$ cat src/rtl/comparator_pkg.sv
// comparator_pkg: shared comparison modes, FSM states and result helpers
package comparator_pkg;
  typedef enum logic [2:0] {
    CMP_EQ  = 3'd0,
    CMP_NE  = 3'd1,
    CMP_LT  = 3'd2,
    CMP_LTU = 3'd3,
    CMP_GE  = 3'd4,
    CMP_GEU = 3'd5
  } cmp_mode_t;
  typedef enum logic [1:0] {
    S_IDLE = 2'd0,
    S_BUSY = 2'd1,
    S_DONE = 2'd2
  } state_t;
  function automatic logic is_signed(cmp_mode_t m);
    return !(m == CMP_LTU || m == CMP_GEU);
  endfunction
  // Reserved encodings 6 and 7 fall through to 0.
  function automatic logic cmp_result(logic [2:0] m, logic eq, logic lt);
    return m == CMP_EQ ? eq :
           m == CMP_NE ? !eq :
           (m == CMP_LT || m == CMP_LTU) ? lt :
           (m == CMP_GE || m == CMP_GEU) ? !lt : 1'b0;
  endfunction
endpackage

$ cat src/rtl/comparator_chunk.sv
// comparator_chunk: combinational W-bit eq/lt; signed_top flips the MSB so an unsigned compare orders two's complement
module comparator_chunk #(
  parameter int W = 8
) (
  input  logic [W-1:0] a,
  input  logic [W-1:0] b,
  input  logic         signed_top,
  output logic         eq,
  output logic         lt
);
  logic [W-1:0] flip;
  assign flip = W'(signed_top) << (W - 1);
  assign eq = a == b;
  assign lt = (a ^ flip) < (b ^ flip);
endmodule

$ cat src/rtl/comparator_multicycle.sv
// comparator_multicycle: N-bit multi-mode comparator scanning W bits per cycle, MSB chunk first.
// Define COMPARATOR_EARLY_EXIT_EN to finish on the first differing chunk.
module comparator_multicycle
  import comparator_pkg::*;
#(
  parameter int N = 32,
  parameter int W = 8
) (
  input  logic         clk,
  input  logic         rst,
  input  logic         in_valid,
  output logic         in_ready,
  input  logic [N-1:0] a,
  input  logic [N-1:0] b,
  input  logic [2:0]   mode,
  output logic         out_valid,
  input  logic         out_ready,
  output logic         out,
  output logic         out_eq,
  output logic         out_lt
);
  localparam int CHUNKS = N / W;
  localparam int IW = CHUNKS > 1 ? $clog2(CHUNKS) : 1;
  if (N % W != 0 || N < W) begin : g_bad
    $error("comparator_multicycle: N must be a non-zero multiple of W");
  end
  state_t         state;
  logic [N-1:0]   a_r, b_r;
  logic [2:0]     mode_r;
  logic [IW-1:0]  idx;
  logic           decided, lt;
  logic [W-1:0]   ca, cb;
  logic           c_eq, c_lt, top, dec_n, lt_n, fin;
  assign ca = a_r[int'(idx)*W +: W];
  assign cb = b_r[int'(idx)*W +: W];
  assign top = idx == IW'(CHUNKS - 1);
  comparator_chunk #(.W(W)) u_chunk (
    .a          (ca),
    .b          (cb),
    .signed_top (top && is_signed(cmp_mode_t'(mode_r))),
    .eq         (c_eq),
    .lt         (c_lt)
  );
  assign dec_n = decided || !c_eq;
  assign lt_n = decided ? lt : !c_eq && c_lt;
`ifdef COMPARATOR_EARLY_EXIT_EN
  assign fin = idx == '0 || dec_n;
`else
  assign fin = idx == '0;
`endif
  assign in_ready = state == S_IDLE;
  assign out_valid = state == S_DONE;
  always_ff @(posedge clk or posedge rst) begin
    if (rst) begin
      state   <= S_IDLE;
      a_r     <= '0;
      b_r     <= '0;
      mode_r  <= '0;
      idx     <= IW'(CHUNKS - 1);
      decided <= 1'b0;
      lt      <= 1'b0;
      out     <= 1'b0;
      out_eq  <= 1'b0;
      out_lt  <= 1'b0;
    end else begin
      case (state)
        S_IDLE: if (in_valid) begin
          a_r     <= a;
          b_r     <= b;
          mode_r  <= mode;
          idx     <= IW'(CHUNKS - 1);
          decided <= 1'b0;
          lt      <= 1'b0;
          state   <= S_BUSY;
        end
        S_BUSY: begin
          decided <= dec_n;
          lt      <= lt_n;
          idx     <= idx - IW'(1);
          if (fin) begin
            out    <= cmp_result(mode_r, !dec_n, lt_n);
            out_eq <= !dec_n;
            out_lt <= lt_n;
            state  <= S_DONE;
          end
        end
        S_DONE: if (out_ready) state <= S_IDLE;
        default: state <= S_IDLE;
      endcase
    end
  end
endmodule
$ cat config.mk
export PLATFORM = ihp-sg13g2
export DESIGN_NAME = comparator_multicycle
export DESIGN_NICKNAME = d
export VERILOG_FILES = /design/src/rtl/comparator_pkg.sv /design/src/rtl/comparator_chunk.sv /design/src/rtl/comparator_multicycle.sv
export SDC_FILE = /design/constraint.sdc
export NUM_CORES = 1
export LEC_CHECK = 0
export BUFFER_PORTS_ARGS = -buffer_cell sg13g2_buf_4
export CAP_MARGIN = 20
export CORE_ASPECT_RATIO = 1.25
export CORE_UTILIZATION = 34
export DETAILED_ROUTE_END_ITERATION = 12
export PLACE_DENSITY = 0.56
export SLEW_MARGIN = 20
export SYNTH_ARGS = -nofsm -noshare
export SYNTH_HDL_FRONTEND = slang
export SYNTH_SLANG_ARGS = --single-unit
export TNS_END_PERCENT = 50
$ cat constraint.sdc
create_clock -name clk -period 2.2 [get_ports clk]
set_clock_uncertainty 0.05 [all_clocks]
set_input_delay 0.44 -clock clk [delete_from_list [all_inputs] [get_ports clk]]
set_output_delay 0.44 -clock clk [all_outputs]
set_load 0.02 [all_outputs]
==> results of run 1 <==
## sequential cells by signal, indices dropped and copies added (netlist names)
name,cells
idx,2
out,1
out_lt,1
out_eq,1
state,2
decided,1
lt,1
a_r,32
mode_r,3
b_r,32
## cells in the mapped netlist
master    instances  share of area, %
inv_1             8              0.67
mux2_1           68                19
nand2b_1          7              0.98
nor3_1            3              0.42
and2_1            3              0.42
nor2b_1           9               1.3
xnor2_1           3              0.67
nor4_1            1              0.17
a21oi_1           4              0.56
nand4_1           1              0.17
buf_1             8              0.90
and3_1            2              0.39
a21o_1            1              0.20
nor2_1            6              0.67
nand3_1           1              0.14
or3_1             1              0.20
o21ai_1           8               1.1
xor2_1            2              0.45
dfrbpq_1         76                58
a22oi_1           3              0.50
nand2_1           8              0.90
buf_4             2              0.45
buf_8             1              0.36
and4_1            2              0.45
nor4_2            1              0.34
a221oi_1          1              0.22
mux4_1           16               9.4
buf_16            2               1.4
## cell families after synthesis
| kind of cell | after synthesis | share of synthesized area, % |
|---|---|---|
| mux | 84 | 28.48 |
| flops | 76 | 57.51 |
| simple gates | 45 | 6.502 |
| buf+inv | 21 | 3.784 |
| compound gates | 17 | 2.605 |
| xor+xnor | 5 | 1.121 |
## per-layer routing
metal | share of wire [%] | vias up
Metal1 | - | 1212
Metal2 | 58 | 966
Metal3 | 41 | 18
Metal4 | 0.76 | 0
Metal5 | 0 | -
## metrics by stage
| stage | worst slack [ns] | power, mW | area, um2 | hold WS, ns | utilization, % |
|---|---|---|---|---|---|
| final | 0.3938 | 6.500 | 8388 | 0.2392 | 45.15 |
| after global routing | 0.2661 | 6.814 | 8388 | 0.2512 | 45.15 |
| after CTS | 0.3869 | 6.553 | 8388 | 0.2437 | 45.15 |
| after detailed placement | 0.3976 | 5.002 | 7617 | 0.2360 | 41.00 |
| after global placement | 0.4628 | 4.983 | 7617 | 0.2289 | 41.00 |
| after floorplan | 0.1810 | 4.574 | 6474 | 0.2116 | - |
## worst max path at each step
stage | start | end
after floorplan | rst | a_r[0]
after global placement | idx[1] | out
after detailed placement | idx[1] | out
after CTS | idx[1] | out
after global routing | idx[1] | out_lt
final | idx[1] | out
## power groups by stage
stage               combinational [mW]  sequential (mW)  clock, mW
floorplan                         1.57             3.01          0
global placement                  1.81             3.17          0
detailed placement                1.85             3.15          0
CTS                               1.86             3.14       1.56
global route                      2.01             3.19       1.61
finish                            1.85             3.12       1.53
## area by class of cell
class                   count  area, um2  share of cell area, %
clock buffers              17      749.3                  8.934
clock inverters             4      21.77                 0.2596
inverters                   8      43.55                 0.5191
multi-input cells         151       2506                  29.87
flip-flops and latches     76       3723                  44.39
repair buffers            106       1344                  16.03
## worst register-to-register path: stages (launching register included)
cell and delay (ns):
dfrbpq_1 0.32, buf_1 0.16, buf_2 0.17, mux4_1 0.19, nor2b_1 0.10, nor4_1 0.18
and4_1 0.25, xnor2_1 0.08, a22oi_1 0.08, and3_1 0.13
==> flow_metrics.tcl, run 1 <==
set metrics [dict create \
    synthCells 248 \
    fmax_mhz 553.6 \
    grt_max_degree 17 \
    gp_congestion 0.5063 \
    swShare_pct 22.21 \
    vias 2196 \
    hold_class "reg2reg" \
    p_clk_share_pct 23.6 \
    clk_latency_ns 0.29 \
    grt_pass1_wl_um 18480 \
    slew_violations 0 \
    slew_headroom_pct 89.51 \
    r2r_start "idx[1]" \
    crit_path_end_kind "register" \
    final_layout_size_suffix_gt1_share_pct 27.35 \
    ant_nets 0 \
    min_path_cells 2 \
    cp.depth 9 \
    postCtsHoldBufs 0 \
    metal3_length_um 4877 \
    instances_no_fill 362 \
    path_clk_slew_ns 0.03 \
    routed_via_density 6.066 \
    hpwl_um 9714 \
    drt_wl_total_um 11770 \
    io_pins 76 \
    pwr-share-seq_pct 48.0 \
    ys_seq_area_share_pct 57.51 \
    antenna_found_initial 0 \
    drv_cap 0 \
    finalCritPeriodShare_pct 82.10 \
    drv_fanout 1 \
    regToRegSetupSlack_ns 0.39 \
    cp_num_buf_inv 2 \
    syn-num-nets 319 \
    std_cell_rows 40 \
    cp_data_arrival_time_ns 1.93 \
    status "complete, but fails checks" \
    setup-tns-final_ns 0 \
    cp_data_required_time_ns 2.33 \
    firstDrtPassIters 4 \
    global_route.usage.total_pct 5.715 \
    drcViolationCount 0 \
    syn_avg_cell_area_um2 26.10 \
    layout_common_cells "dfrbpq_1, buf_4, mux2_1" \
    dp_cells 341 \
    die_height_um 189.3 \
    ys_warn_count 1 \
    reg2reg_to "out" \
    rsz0062_at_grt "false" \
    dieArea_mm2 0.02998 \
    setup_violations 0 \
    switching_power_mw 1.443 \
    gr-usage-metal4_pct 0 \
    synth_cell_type_count 28 \
    htreeDepth 4 \
    ys_ff_latch 76 \
    nets 431 \
    post-cts-setup-buffers 0 \
    combPwrFrac_pct 28.4 \
    power-per-cell-area_mw_per_mm2 774.9 \
    cts_root_buf "buf_8" \
    wl_per_cell_um 32.52 \
    crit_path_cell_trace "buf_1 -> buf_2 -> mux4_1 -> nor2b_1 -> nor4_1 -> and4_1 -> xnor2_1 -> a22oi_1 -> and3_1" \
    die_width_um 158.4 \
    antenna_cells 0 \
    p_int_mw 5.056 \
    vdd_drop_max_mv 16.72 \
    fp.coreArea_mm2 0.01858 \
    grt_pass1_vias 2541 \
    initial_core_util_pct 34.84 \
    cp_max_fo 8 \
    fin_crit_ns 1.806 \
    nWellTaps 0 \
    leakage_nw 709.3 \
    cts_buffer_depth 2 \
    tightest_slew_ns 0.2630 \
    metal4_length_um 89 \
    post_cts_resized 0 \
    busiest_layer "Metal2" \
    grt_util_metal2_pct 15.20 \
    cts_tree "built" \
    whs_endpoint "lt" \
    hold_violations 0 \
    hold_path.startpoint "lt" \
    port_buffers 75 \
    cts_made_buffers 17 \
    cp-start-kind "register" \
    cp_top_family "simple AND/OR/NAND/NOR gates" \
    path_class "reg2reg" \
    worstRegToRegCells 9 \
    cts_num_sinks 76 \
    area_growth_pct 29.57 \
    worst_path_largest_cell_delay_ns 0.32 \
    grtUsagemetal3_pct 8.507 \
    crit_slowest_cell "dfrbpq_1" \
    wl_metal2_um 6805 \
    violations "max-fanout violations" \
    drt_iter0_drc 125 \
    nFillCells 1061 \
    grt_overflow 0 \
    syn_area_mm2 0.006474 \
]
Power figures use the tool's default switching activity.
==> inputs of run 2 (changes only) <==
Settings changed: ABC_AREA set to 1, PLACE_DENSITY 0.56 to 0.55.
Clock period 2.2 ns to 1.8 ns, I/O delays scaled along.
==> run 2 against run 1 <==
The run still ends with max-fanout violations unresolved. Sequential power increased by 20%. Wire length up 11%. Maximum frequency rose by 14%. Die area rose by 9.4%. Sequential share of layout area fell by 3.7 points. Clock-buffer cell count unchanged. Non-clock buffer count up 17. Combinational power is 47% higher. Synthesized area up 12%. Critical path type unchanged. Critical endpoint unchanged. Largest cell class unchanged.
==> flow_metrics.tcl, run 2 <==
set metrics [dict create \
    gp_congestion 0.4911 \
    vdd_drop_max_mv 21.94 \
    cp_max_fo 6 \
    wl_per_cell_um 24.28 \
    cp-start-kind "register" \
    tightest_slew_ns 0.2352 \
    finalCritPeriodShare_pct 87.97 \
    syn_avg_cell_area_um2 17.49 \
    antenna_cells 0 \
    layout_common_cells "nand2_1, buf_4, dfrbpq_1" \
    postCtsHoldBufs 0 \
    slew_headroom_pct 90.62 \
    nFillCells 1245 \
    setup-tns-final_ns 0 \
    cp_data_arrival_time_ns 1.72 \
    io_pins 76 \
    rsz0062_at_grt "false" \
    worstRegToRegCells 16 \
    fmax_mhz 631.5 \
    hold_violations 0 \
    synthFlopType "dfrbpq_1" \
    final_layout_size_suffix_gt1_share_pct 23.56 \
    reg2reg_to "out" \
    ys_warn_count 1 \
    dieArea_mm2 0.03280 \
    clk_latency_ns 0.30 \
    grt_pass1_wl_um 20690 \
    cts_made_buffers 17 \
    htreeDepth 4 \
    whs_ns 0.1944 \
    die_height_um 198.2 \
    yosys.area.top_type "dfrbpq_1" \
    nets 608 \
    cts_tree "built" \
    syn-num-nets 485 \
    grt_max_degree 17 \
    synth_area_leaders "dfrbpq_1, mux2_1, nand2_1" \
    grt_overflow 0 \
    path_clk_slew_ns 0.03 \
    nWellTaps 0 \
    cts_buffer_depth 2 \
    yosysTopAreaCellShare_pct 51.42 \
    drt_iter0_drc 75 \
    slew_violations 0 \
    hold_class "in2reg" \
    power_mw 8.356 \
    status "complete, but fails checks" \
    r2r_start "idx[1]" \
    firstDrtPassIters 4 \
    min_path_cells 3 \
    layout_commonest_cell "nand2_1" \
    ys_seq_area_share_pct 51.42 \
    path_class "reg2reg" \
    instances_no_fill 539 \
    synth_cell_type_count 25 \
    setup_violations 0 \
    initial_core_util_pct 35.06 \
    drcViolationCount 0 \
    yosysMostFrequentCell "nand2_1" \
    power-per-cell-area_mw_per_mm2 912.0 \
    antenna_found_initial 0 \
    std_cell_rows 42 \
    fp.coreArea_mm2 0.02065 \
    drv_cap 0 \
    whs_endpoint "a_r[26]" \
    synthCells 414 \
    ant_nets 0 \
    hold_path.startpoint "a[26]" \
    ys_ff_latch 76 \
    cp_data_required_time_ns 1.93 \
    cts_num_sinks 76 \
    port_buffers 75 \
    drv_fanout 1 \
    die_width_um 165.5 \
    crit_path_end_kind "register" \
    synthTopCellsByCount "nand2_1, dfrbpq_1, mux2_1" \
    global_route.usage.total_pct 5.749 \
    leakage_nw 786.7 \
    hpwl_um 10470 \
    routed_via_density 5.481 \
    dp_cells 517 \
    vias 2954 \
    top_regs "a_r (32), b_r (32), mode_r (3)" \
    grt_pass1_vias 3258 \
    fin_crit_ns 1.584 \
    regToRegSetupSlack_ns 0.22 \
    cts_root_buf "buf_8" \
    area_growth_pct 26.53 \
    violations "max-fanout violations" \
    syn_area_mm2 0.007241 \
    drt_wl_total_um 13090 \
]
-- run 2: how the worst max path moves through the flow --
stage           start   to
5_1_grt        idx[1]  out
2_1_floorplan  idx[0]  out
6_report       idx[1]  out
3_5_place_dp   idx[0]  out
3_3_place_gp   idx[0]  out
4_1_cts        idx[0]  out
-- run 2: timing repair --
action / 4_1_cts / 5_1_grt
setup buffers: 0 / 1
gates resized for setup: 0 / 4
setup endpoints to repair: 0 / 4
-- run 2: routing by layer --
layer	routed length, um	part of all wire [%]	track usage, %	vias up
Metal5	0	0	0	-
Metal1	-	-	-	1642
Metal2	6773	52	13.46	1287
Metal4	86	0.66	0	0
Metal3	6228	48	9.814	25
-- run 2: metrics by stage --
stage	instance area [um2]	worst slack, ns	utilization (%)
6_report	9163	0.2165	44.37
5_1_grt	9163	0.008038	44.37
4_1_cts	9128	0.02004	44.20
3_5_place_dp	8357	0.04317	40.47
3_3_place_gp	8357	0.09007	40.47
2_1_floorplan	7243	0.4684	-
-- run 2: final cells by class --
type | count | area (um2) | share of cell area (%)
Clock inverter | 4 | 21.77 | 0.2376
Timing Repair Buffer | 123 | 1506 | 16.44
Clock buffer | 17 | 749.3 | 8.178
Inverter | 27 | 183.3 | 2.000
Multi-Input combinational cell | 292 | 2977 | 32.50
Sequential cell | 76 | 3725 | 40.65
-- run 2: logic make-up (layout without fill, tap and decap cells) --
group / count (synthesis) / count (layout) / synth area share, %
compound gates: 22 / 22 / 2.781
xor+xnor: 2 / 2 / 0.4009
buf+inv: 46 / 171 / 7.467
flops: 76 / 76 / 51.42
mux: 59 / 59 / 14.78
simple gates: 209 / 209 / 23.15
-- run 2: critical path, stage by stage (launching register included) --
cell,delay [ns]
dfrbpq_1,0.25
buf_1,0.18
nand2_1,0.08
nor2b_1,0.08
inv_1,0.04
nand2_1,0.04
nor2_1,0.04
nor2_1,0.09
nand2_1,0.08
nor2_2,0.09
nor2b_2,0.13
nor2_2,0.04
nor2b_2,0.08
nor2b_1,0.05
nor2_1,0.06
nand2_1,0.05
nand2_1,0.03
-- run 2: report_power, final --
part | internal (mW) | switching [mW]
logic | 1.39 | 1.33
clock network | 1.33 | 0.551
registers | 3.44 | 0.313
==> inputs of run 3 (changes only) <==
Settings changed: BUFFER_PORTS_ARGS -buffer_cell sg13g2_buf_4 to -buffer_cell sg13g2_buf_1, SETUP_SLACK_MARGIN set to 0.05.
==> run 3 against run 2 <==
The flow still finishes with violations (max-fanout violations). Sequential cell count is the same. Wire length shrank 2.8%. Hold slack gained 0.0022 ns. First-iteration DRC count grew 33%. Via count shrank 1.2%. Non-clock buffer count shrank 5. Register-to-register slack is essentially flat. Die area is the same. Worst setup slack lost 0.00068 ns.
==> flow_metrics.tcl, run 3 (synthesis results as in run 2) <==
set metrics [dict create \
    drv_cap 0 \
    grt_pass1_vias 3188 \
    cp_data_required_time_ns 1.93 \
    fmax_mhz 631.2 \
    layout_commonest_cell "buf_1" \
    dp_cells 513 \
    cp-start-kind "register" \
    regToRegSetupSlack_ns 0.22 \
    instances_no_fill 534 \
    final_area_mm2 0.008589 \
    cts_made_buffers 17 \
    crit_path_end_kind "register" \
    fin_crit_ns 1.584 \
    ant_nets 0 \
    hold_class "in2reg" \
    clk_latency_ns 0.29 \
    cts_num_sinks 76 \
    vias 2920 \
    firstDrtPassIters 4 \
    slew_headroom_pct 90.43 \
    initial_core_util_pct 35.06 \
    routed_via_density 5.468 \
    top_regs "a_r (32), b_r (32), mode_r (3)" \
    metal4_length_um 240 \
    cp_data_arrival_time_ns 1.71 \
    htreeDepth 4 \
    cp_max_fo 8 \
    finalCoreUtilization_pct 41.59 \
    rsz0062_at_grt "false" \
    metal3_length_um 5922 \
    gp_congestion 0.4977 \
    place_area_mm2 0.007798 \
    nets 603 \
    die_width_um 165.5 \
    cts_buffer_depth 2 \
    wl_metal2_um 6553 \
    dieArea_mm2 0.03280 \
    leakage_nw 802.8 \
    cts_root_buf "buf_8" \
    io_pins 76 \
    hpwl_um 10360 \
    grt_max_degree 17 \
    nWellTaps 0 \
    drt_wl_total_um 12720 \
    antenna_cells 0 \
    layout_common_cells "buf_1, nand2_1, dfrbpq_1" \
    final_layout_size_suffix_gt1_share_pct 10.67 \
    vdd_drop_max_mv 18.20 \
    postCtsHoldBufs 0 \
    power_mw 8.236 \
    power-per-cell-area_mw_per_mm2 958.9 \
    drt_iter0_drc 100 \
    violations "max-fanout violations" \
    grt_overflow 0 \
    area_growth_pct 18.62 \
    setup-tns-final_ns 0 \
    finalCritPeriodShare_pct 88.01 \
    setup_violations 0 \
    tightest_slew_ns 0.2400 \
    drcViolationCount 0 \
    path_clk_slew_ns 0.03 \
    die_height_um 198.2 \
    port_buffers 75 \
    slew_violations 0 \
    hold_violations 0 \
    global_route.usage.total_pct 5.511 \
    wl_per_cell_um 23.81 \
    cts_tree "built" \
    fp.coreArea_mm2 0.02065 \
    status "complete, but fails checks" \
    path_class "reg2reg" \
    std_cell_rows 42 \
    grt_pass1_wl_um 19940 \
    antenna_found_initial 0 \
    drv_fanout 1 \
]
## run 3: cell types whose count changed in the layout (fill, tap and decap cells not counted)
cell     previous run  this run
buf_1              37       103
buf_2               7        10
buf_4              76         3
buf_8               4         3
nand2_1            99        98
nand2_2            11        12
## run 3: worst max-delay path, cell delays in order (launching register included)
cell,delay (ns)
dfrbpq_2,0.25
inv_16,0.05
buf_1,0.14
nand2_1,0.10
nor2b_2,0.11
a21oi_1,0.06
nor2_1,0.04
nor2_1,0.08
nand2_1,0.07
nor2_2,0.09
nor2b_2,0.13
nor2_2,0.04
nor2b_2,0.07
nor2b_1,0.04
nor2_1,0.06
nand2_1,0.05
nand2_1,0.03
## run 3: metrics by stage
stage                     setup WS, ns  hold slack, ns
after floorplan                 0.4684          0.2180
after global placement         0.08203          0.2398
after detailed placement       0.06475          0.2349
after CTS                      0.06924          0.1802
after global routing           0.05100          0.1690
final                           0.2158          0.1965
## run 3: power breakdown
part           total, mW  internal (mW)  switching (mW)
sequential          3.77           3.44           0.326
combinational       2.59           1.30            1.29
clock               1.88           1.33           0.542
total               8.24           6.08            2.16
## run 3: metal layers
metal,up-vias,share of wire (%),track usage (%)
Metal2,1239,52,12.99
Metal3,46,47,9.345
Metal4,0,1.9,0
Metal1,1635,-,-
Metal5,-,0,0
## run 3: worst paths after layout
path	from	endpoint	cells past startpoint
hold reg to reg	out	out	2
hold / removal	b[9]	b_r[9]	3
setup reg to reg	idx[0]	out	16
setup / recovery	idx[0]	out	16
max in group asynchronous	rst	a_r[31]	4
min in group asynchronous	rst	b_r[19]	2
## run 3: final cells by class
cell class                 count  area (um2)
multi-input combinational    292        2981
fill                        1290       12060
clock inverter                 4       21.77
inverter                      27       183.3
sequential                    76        3725
clock buffer                  17       749.3
timing repair buffer         118       929.0
## run 3: repair_timing
item	CTS	global route
setup endpoints to repair	0	3
setup buffers	0	0
resized for setup	0	8
